$ cat src/rtl/micro_core_pkg.sv
// micro_core_pkg: shared ISA encoding, write-select codes, FSM states and decode helpers
// Instruction word layout (MSB..LSB): {B, C, WS[1:0], OP[4:0], A1[4:0], A2[4:0], CONST[7:0], WA[4:0]}
package micro_core_pkg;
  localparam logic [1:0] WS_NONE = 2'd0;
  localparam logic [1:0] WS_IN   = 2'd1;
  localparam logic [1:0] WS_SE   = 2'd2;
  localparam logic [1:0] WS_ALU  = 2'd3;
  // 23-bit immediate {OP,A1,A2,CONST} used by WS_SE
  localparam int IMM_MSB = 27;
  localparam int IMM_LSB = 5;
  typedef enum logic {ST_RUN, ST_HALT} state_t;
  typedef struct packed {
    logic       b;
    logic       c;
    logic [1:0] ws;
    logic [4:0] op;
    logic [4:0] a1;
    logic [4:0] a2;
    logic [7:0] cst;
    logic [4:0] wa;
  } instr_t;
  function automatic logic is_out_instr(instr_t i);
    return i.ws == WS_NONE && !i.b && !i.c && i.op == 5'd0;
  endfunction
  // Unconditional jump-to-self is the halt idiom
  function automatic logic is_halt(instr_t i);
    return i.b && i.cst == 8'd0;
  endfunction
endpackage

$ cat src/rtl/ALU_RiscV.sv
// ALU_RiscV: 32-bit RISC-V style ALU; Result for arithmetic ops, Flag for compare ops
// Ports: A, B operands; ALUOp operation select; Result value; Flag branch condition
module ALU_RiscV (
  input  logic [31:0] A,
  input  logic [31:0] B,
  input  logic [4:0]  ALUOp,
  output logic [31:0] Result,
  output logic        Flag
);
  always_comb begin
    Result = '0;
    Flag   = 1'b0;
    case (ALUOp)
      5'b00000: Result = A + B;
      5'b01000: Result = A - B;
      5'b00100: Result = A ^ B;
      5'b00110: Result = A | B;
      5'b00111: Result = A & B;
      5'b00001: Result = A << B[4:0];
      5'b00101: Result = A >> B[4:0];
      5'b01101: Result = $signed(A) >>> B[4:0];
      5'b00010: Result = {31'd0, $signed(A) < $signed(B)};
      5'b00011: Result = {31'd0, A < B};
      5'b11000: Flag = A == B;
      5'b11001: Flag = A != B;
      5'b11100: Flag = $signed(A) < $signed(B);
      5'b11101: Flag = $signed(A) >= $signed(B);
      5'b11110: Flag = A < B;
      5'b11111: Flag = A >= B;
      default: ;
    endcase
  end
endmodule

$ cat src/rtl/micro_core_regfile.sv
// micro_core_regfile: REG_N x DATA_W register file, 2 async reads, 1 sync write, r0 hardwired 0
// Ports: clk, reset (async, active-high); ra1/ra2 read addresses -> rd1/rd2; we/wa/wd write port
// Addresses >= REG_N read as 0 and ignore writes; reads see the old value during a write.
module micro_core_regfile #(
  parameter int DATA_W = 32,
  parameter int REG_N  = 32
) (
  input  logic              clk,
  input  logic              reset,
  input  logic [4:0]        ra1,
  input  logic [4:0]        ra2,
  input  logic              we,
  input  logic [4:0]        wa,
  input  logic [DATA_W-1:0] wd,
  output logic [DATA_W-1:0] rd1,
  output logic [DATA_W-1:0] rd2
);
  localparam logic [5:0] LIM = 6'(REG_N);
  logic [DATA_W-1:0] regs [32];
  assign rd1 = (ra1 != 5'd0 && {1'b0, ra1} < LIM) ? regs[ra1] : '0;
  assign rd2 = (ra2 != 5'd0 && {1'b0, ra2} < LIM) ? regs[ra2] : '0;
  always_ff @(posedge clk or posedge reset)
    if (reset)
      for (int i = 0; i < 32; i++) regs[i] <= '0;
    else if (we && wa != 5'd0 && {1'b0, wa} < LIM)
      regs[wa] <= wd;
endmodule

$ cat src/rtl/micro_core_hs.sv
// micro_core_hs: single-issue core with valid/ready IN/OUT handshakes, buffered output and HALT state
// Ports: clk; reset (async, active-high); imem_addr/imem_data instruction ROM; in_data/in_valid/in_ready
//   input handshake; out_data/out_valid/out_ready buffered output handshake; halted status.
// Option: define RETIRE_CNT_EN to add the 32-bit retire_cnt output counting retired instructions.
module micro_core_hs
  import micro_core_pkg::*;
#(
  parameter int DATA_W = 32,
  parameter int PC_W   = 8,
  parameter int REG_N  = 32
) (
  input  logic              clk,
  input  logic              reset,
  output logic [PC_W-1:0]   imem_addr,
  input  logic [31:0]       imem_data,
  input  logic [DATA_W-1:0] in_data,
  input  logic              in_valid,
  output logic              in_ready,
  output logic [DATA_W-1:0] out_data,
  output logic              out_valid,
  input  logic              out_ready,
  output logic              halted
`ifdef RETIRE_CNT_EN
  ,
  output logic [31:0]       retire_cnt
`endif
);
  instr_t ins;
  state_t state, state_nx;
  logic [PC_W-1:0] pc;
  logic [DATA_W-1:0] rd1, rd2, wd;
  logic [31:0] alu_res;
  logic alu_flag, run, out_i, stall, retire, we;
  assign ins = instr_t'(imem_data);
  assign imem_addr = pc;
  assign run = state == ST_RUN;
  assign out_i = is_out_instr(ins);
  // An OUT may retire while the buffer is full only if the sink takes the old value this cycle
  assign stall = (ins.ws == WS_IN && !in_valid) || (out_i && out_valid && !out_ready);
  assign retire = run && !stall;
  assign we = retire && ins.ws != WS_NONE;
  assign wd = ins.ws == WS_IN ? in_data :
              ins.ws == WS_SE ? DATA_W'($signed(imem_data[IMM_MSB:IMM_LSB])) :
              DATA_W'(alu_res);
  micro_core_regfile #(.DATA_W(DATA_W), .REG_N(REG_N)) u_rf (
    .clk(clk), .reset(reset), .ra1(ins.a1), .ra2(ins.a2),
    .we(we), .wa(ins.wa), .wd(wd), .rd1(rd1), .rd2(rd2)
  );
  ALU_RiscV u_alu (.A(rd1[31:0]), .B(rd2[31:0]), .ALUOp(ins.op), .Result(alu_res), .Flag(alu_flag));
  always_ff @(posedge clk or posedge reset)
    if (reset) state <= ST_RUN;
    else state <= state_nx;
  always_comb state_nx = (retire && is_halt(ins)) ? ST_HALT : state;
  always_comb begin
    halted = state == ST_HALT;
    in_ready = run && ins.ws == WS_IN;
  end
  always_ff @(posedge clk or posedge reset)
    if (reset) pc <= '0;
    else if (retire) pc <= pc + ((ins.b || (ins.c && alu_flag)) ? PC_W'($signed(ins.cst)) : PC_W'(1));
  always_ff @(posedge clk or posedge reset)
    if (reset) begin
      out_data <= '0;
      out_valid <= 1'b0;
    end else if (retire && out_i) begin
      out_data <= rd1;
      out_valid <= 1'b1;
    end else if (out_ready) begin
      out_valid <= 1'b0;
    end
`ifdef RETIRE_CNT_EN
  always_ff @(posedge clk or posedge reset)
    if (reset) retire_cnt <= '0;
    else if (retire) retire_cnt <= retire_cnt + 32'd1;
`endif
endmodule
$ cat config.mk
export PLATFORM = asap7
export DESIGN_NAME = micro_core_hs
export DESIGN_NICKNAME = d
export VERILOG_FILES = /design/src/rtl/micro_core_pkg.sv /design/src/rtl/ALU_RiscV.sv /design/src/rtl/micro_core_regfile.sv /design/src/rtl/micro_core_hs.sv
export SDC_FILE = /design/constraint.sdc
export NUM_CORES = 2
export LEC_CHECK = 0
export BUFFER_PORTS_ARGS = -buffer_cell BUFx4_ASAP7_75t_R
export CORE_ASPECT_RATIO = 0.75
export CORE_MARGIN = 1
export CORE_UTILIZATION = 45
export CORNER = TC
export CTS_BUF_LIST = BUFx2_ASAP7_75t_R BUFx4_ASAP7_75t_R BUFx8_ASAP7_75t_R
export DETAILED_ROUTE_END_ITERATION = 12
export PLACE_DENSITY = 0.67
export SLEW_MARGIN = 20
export SYNTH_ARGS = -nofsm -noshare
export SYNTH_HDL_FRONTEND = slang
export SYNTH_SLANG_ARGS = --single-unit
$ cat constraint.sdc
# times in ps, capacitances in fF
create_clock -name clk -period 3570 [get_ports clk]
set_input_delay 892.5 -clock clk [delete_from_list [all_inputs] [get_ports clk]]
set_output_delay 892.5 -clock clk [all_outputs]
set_load 0.5 [all_outputs]
==> impl_metrics.env <==
export IMPL_irDropWorstVdd_v=0.000386
export IMPL_cts_repair_resized=0
export IMPL_powerDensity_nw_per_um2=661
export IMPL_vias_per_cell=9.43
export IMPL_fillers=12500
export IMPL_maxUsedRoutingLayer="M7"
export IMPL_multi_input_area_um2=630
export IMPL_drv_slew=0
export IMPL_finalPower_mw=0.779
export IMPL_cts_hold_buffers=0
export IMPL_layout_commonest_cell="AO21x1"
export IMPL_nets=9575
export IMPL_setup_tns_ps=0
export IMPL_grt_pass1_vias=76600
export IMPL_grt_overflow_total=0
export IMPL_cts_tree="built"
export IMPL_cts_max_path_buffers=3
export IMPL_wl_um=38900
export IMPL_grt_max_degree=166
export IMPL_synth_area_um2=1120
export IMPL_yosysWarnings=1
export IMPL_clock_latency_ps=117
export IMPL_place_hpwl_um=25300
export IMPL_synthCells=8907
export IMPL_ys_types=48
export IMPL_finalSetupViolCount=0
export IMPL_yosysSeqAreaShare_pct=35.1
export IMPL_synth_ff_type="DFFASRHQNx1"
export IMPL_power_leakage_nw=970
export IMPL_root_buffer="BUFx8"
export IMPL_io_pin_count=111
export IMPL_grt_total_usage_pct=16.5
export IMPL_cts_max_level=3
export IMPL_rsz0062_at_grt="no"
export IMPL_path_class="in2reg"
export IMPL_synth_top_area_share_pct=35.1
export IMPL_outcome="finished, final reports clean"
export IMPL_syn_avg_cell_area_um2=0.125
export IMPL_fin_util_pct=47.7
export IMPL_drcViolationCount=0
export IMPL_skew_ps=16.0
export IMPL_wire_per_inst_um=3.86
export IMPL_port_buffers=110
export IMPL_postSynth_asyncResetShare_pct=100
export IMPL_worstPathArrival_ps=2360
export IMPL_seq_area_um2=392
export IMPL_timing_slew_headroom_pct=9.37
export IMPL_numCtsBuffers=117
export IMPL_stdcell_count=10100
export IMPL_wl_m3_um=16400
export IMPL_dieArea_um2=2690
export IMPL_slowest_delay_ps=100
export IMPL_yosysTopAreaCell="DFFASRHQNx1"
export IMPL_cts_setup_buffers=0
export IMPL_route_m4_wl_um=9010
export IMPL_place_inst=9843
export IMPL_min_period_ps=2271
export IMPL_cp_slowest_cell="INVx4"
export IMPL_rows=159
export IMPL_cts_sinks=1034
export IMPL_cp_max_fo=80
export IMPL_drive_gt1_share_pct=31.2
export IMPL_fin_crit_sh_pct=63.6
export IMPL_drt_m2_wl_um=12100
export IMPL_worst_pin_slew_ps=290
export IMPL_ant_nets=0
export IMPL_core_area_um2=2470
export IMPL_die_h_um=45.2
export IMPL_max_freq_mhz=440
export IMPL_place_gp_congestion=0.695
export IMPL_first_pass_iters=4
export IMPL_die_w_um=59.5
export IMPL_synthToLayoutAreaGrowth_pct=5.40
export IMPL_final_cell_mix="AO21x1, NAND2x1, DFFASRHQNx1, TIEHIx1, OA211x2"
export IMPL_synth_area_leaders="DFFASRHQNx1, AO21x1, NAND2x1"
export IMPL_initial_utilization_pct=45.3
export IMPL_crit_path_frequent_cell="AND2x2"
export IMPL_hold_viol_final=0
export IMPL_grt_pass1_wl_um=53100
export IMPL_hp_class="reg2reg"
export IMPL_vias=95000
export IMPL_drt_iter0_drc=3130
export IMPL_ys_seq_elements=1034
export IMPL_diodes=0
export IMPL_endpoint_kind="flip-flop"
export IMPL_drv_cap=0
export IMPL_clk_pin_slew_worst_paths_ps=16
export IMPL_worstSetupStartpointType="primary input"
export IMPL_required_ps=3659
-- routing by layer --
metal | vias up | global-route usage, %
M1 | 30700 | -
M2 | 52500 | 38.8
M3 | 10700 | 28.9
M4 | 988 | 11.3
M5 | 114 | 3.00
M6 | 6 | 0.607
M7 | - | 0
-- synthesized netlist by cell type (all sizes together) (5+ instances only) --
master and count:
AO21 1146, NAND2 1089, DFFASRHQN 1034, BUF 847, OA211 815, OA21 695, INV 694, AND2 618
NOR2 414, OR3 383, AND3 205, OR2 157, AOI21 151, AO221 128, XNOR2 93, OAI21 74
MAJ 51, AOI211 50, OR4 37, AO22 36, AO32 28, NAND3 28, AND4 19, OA31 17
XOR2 17, NOR3 14, AOI22 11, AOI221 10, AND5 8, OAI22 8, OR5 7, AO222 5
AO31 5, FA 5
-- where the power goes --
| group | switching, mW | internal (mW) |
|---|---|---|
| sequential | 0.000000000000000000838 | 0.238 |
| clock | 0.133 | 0.153 |
| combinational | 0.157 | 0.0971 |
| total | 0.290 | 0.488 |
-- final timing paths --
kind                                startpoint              to  slack (ps)  cells after the start
worst min register to register    imem_addr[7]    imem_addr[7]          59                      1
min in group asynchronous                reset  u_rf.regs[204]         798                      2
worst max-delay path             imem_data[18]    imem_addr[6]        1299                     37
worst max register to register  u_rf.regs[194]    imem_addr[6]        2305                     36
max in group asynchronous                reset    out_data[31]        2302                      6
worst min-delay path              imem_addr[7]    imem_addr[7]          59                      1
-- state kept, by name (all words and copies together), names as in the netlist --
| signal | count |
|---|---|
| out_data | 32 |
| halted | 1 |
| out_valid | 1 |
| u_rf.regs | 992 |
| imem_addr | 8 |
-- cells by family after synthesis --
logic type / Yosys count / share of synthesized area (%)
AO/OA/AOI/OAI: 3186 / 30.4
XOR/XNOR: 110 / 1.58
adder cells (fa/ha/maj): 56 / 0.690
buffers and inverters: 1541 / 8.52
flip-flops: 1034 / 35.1
other: 1 / 0.00391
AND/OR/NAND/NOR: 2979 / 23.7
-- through the flow --
step,setup slack [ps],cell area (um2),hold slack (ps)
final,1299,1180,59.3
after floorplan,1230,1160,57.1
after CTS,1416,1170,59.6
after detailed placement,1293,1140,59.8
after global routing,1300,1180,62.0
after global placement,1286,1140,58.4
-- area by class of cell --
type | instances | share of cell area [%]
multi-input combinational | 6331 | 53.5
tap | 479 | 1.19
clock inverter | 26 | 0.218
tie | 1034 | 3.84
inverter | 694 | 2.61
sequential | 1034 | 33.3
timing repair buffer | 290 | 2.91
clock buffer | 188 | 2.45
-- worst max-delay path, delay by kind of cell --
kind | cells | cell delay [ps]
buffers and inverters | 6 | 255
XOR/XNOR | 3 | 93
AND/OR/NAND/NOR | 11 | 385
AO/OA/AOI/OAI | 14 | 461
adder cells (fa/ha/maj) | 3 | 84
(Power assumes the default switching activity.)
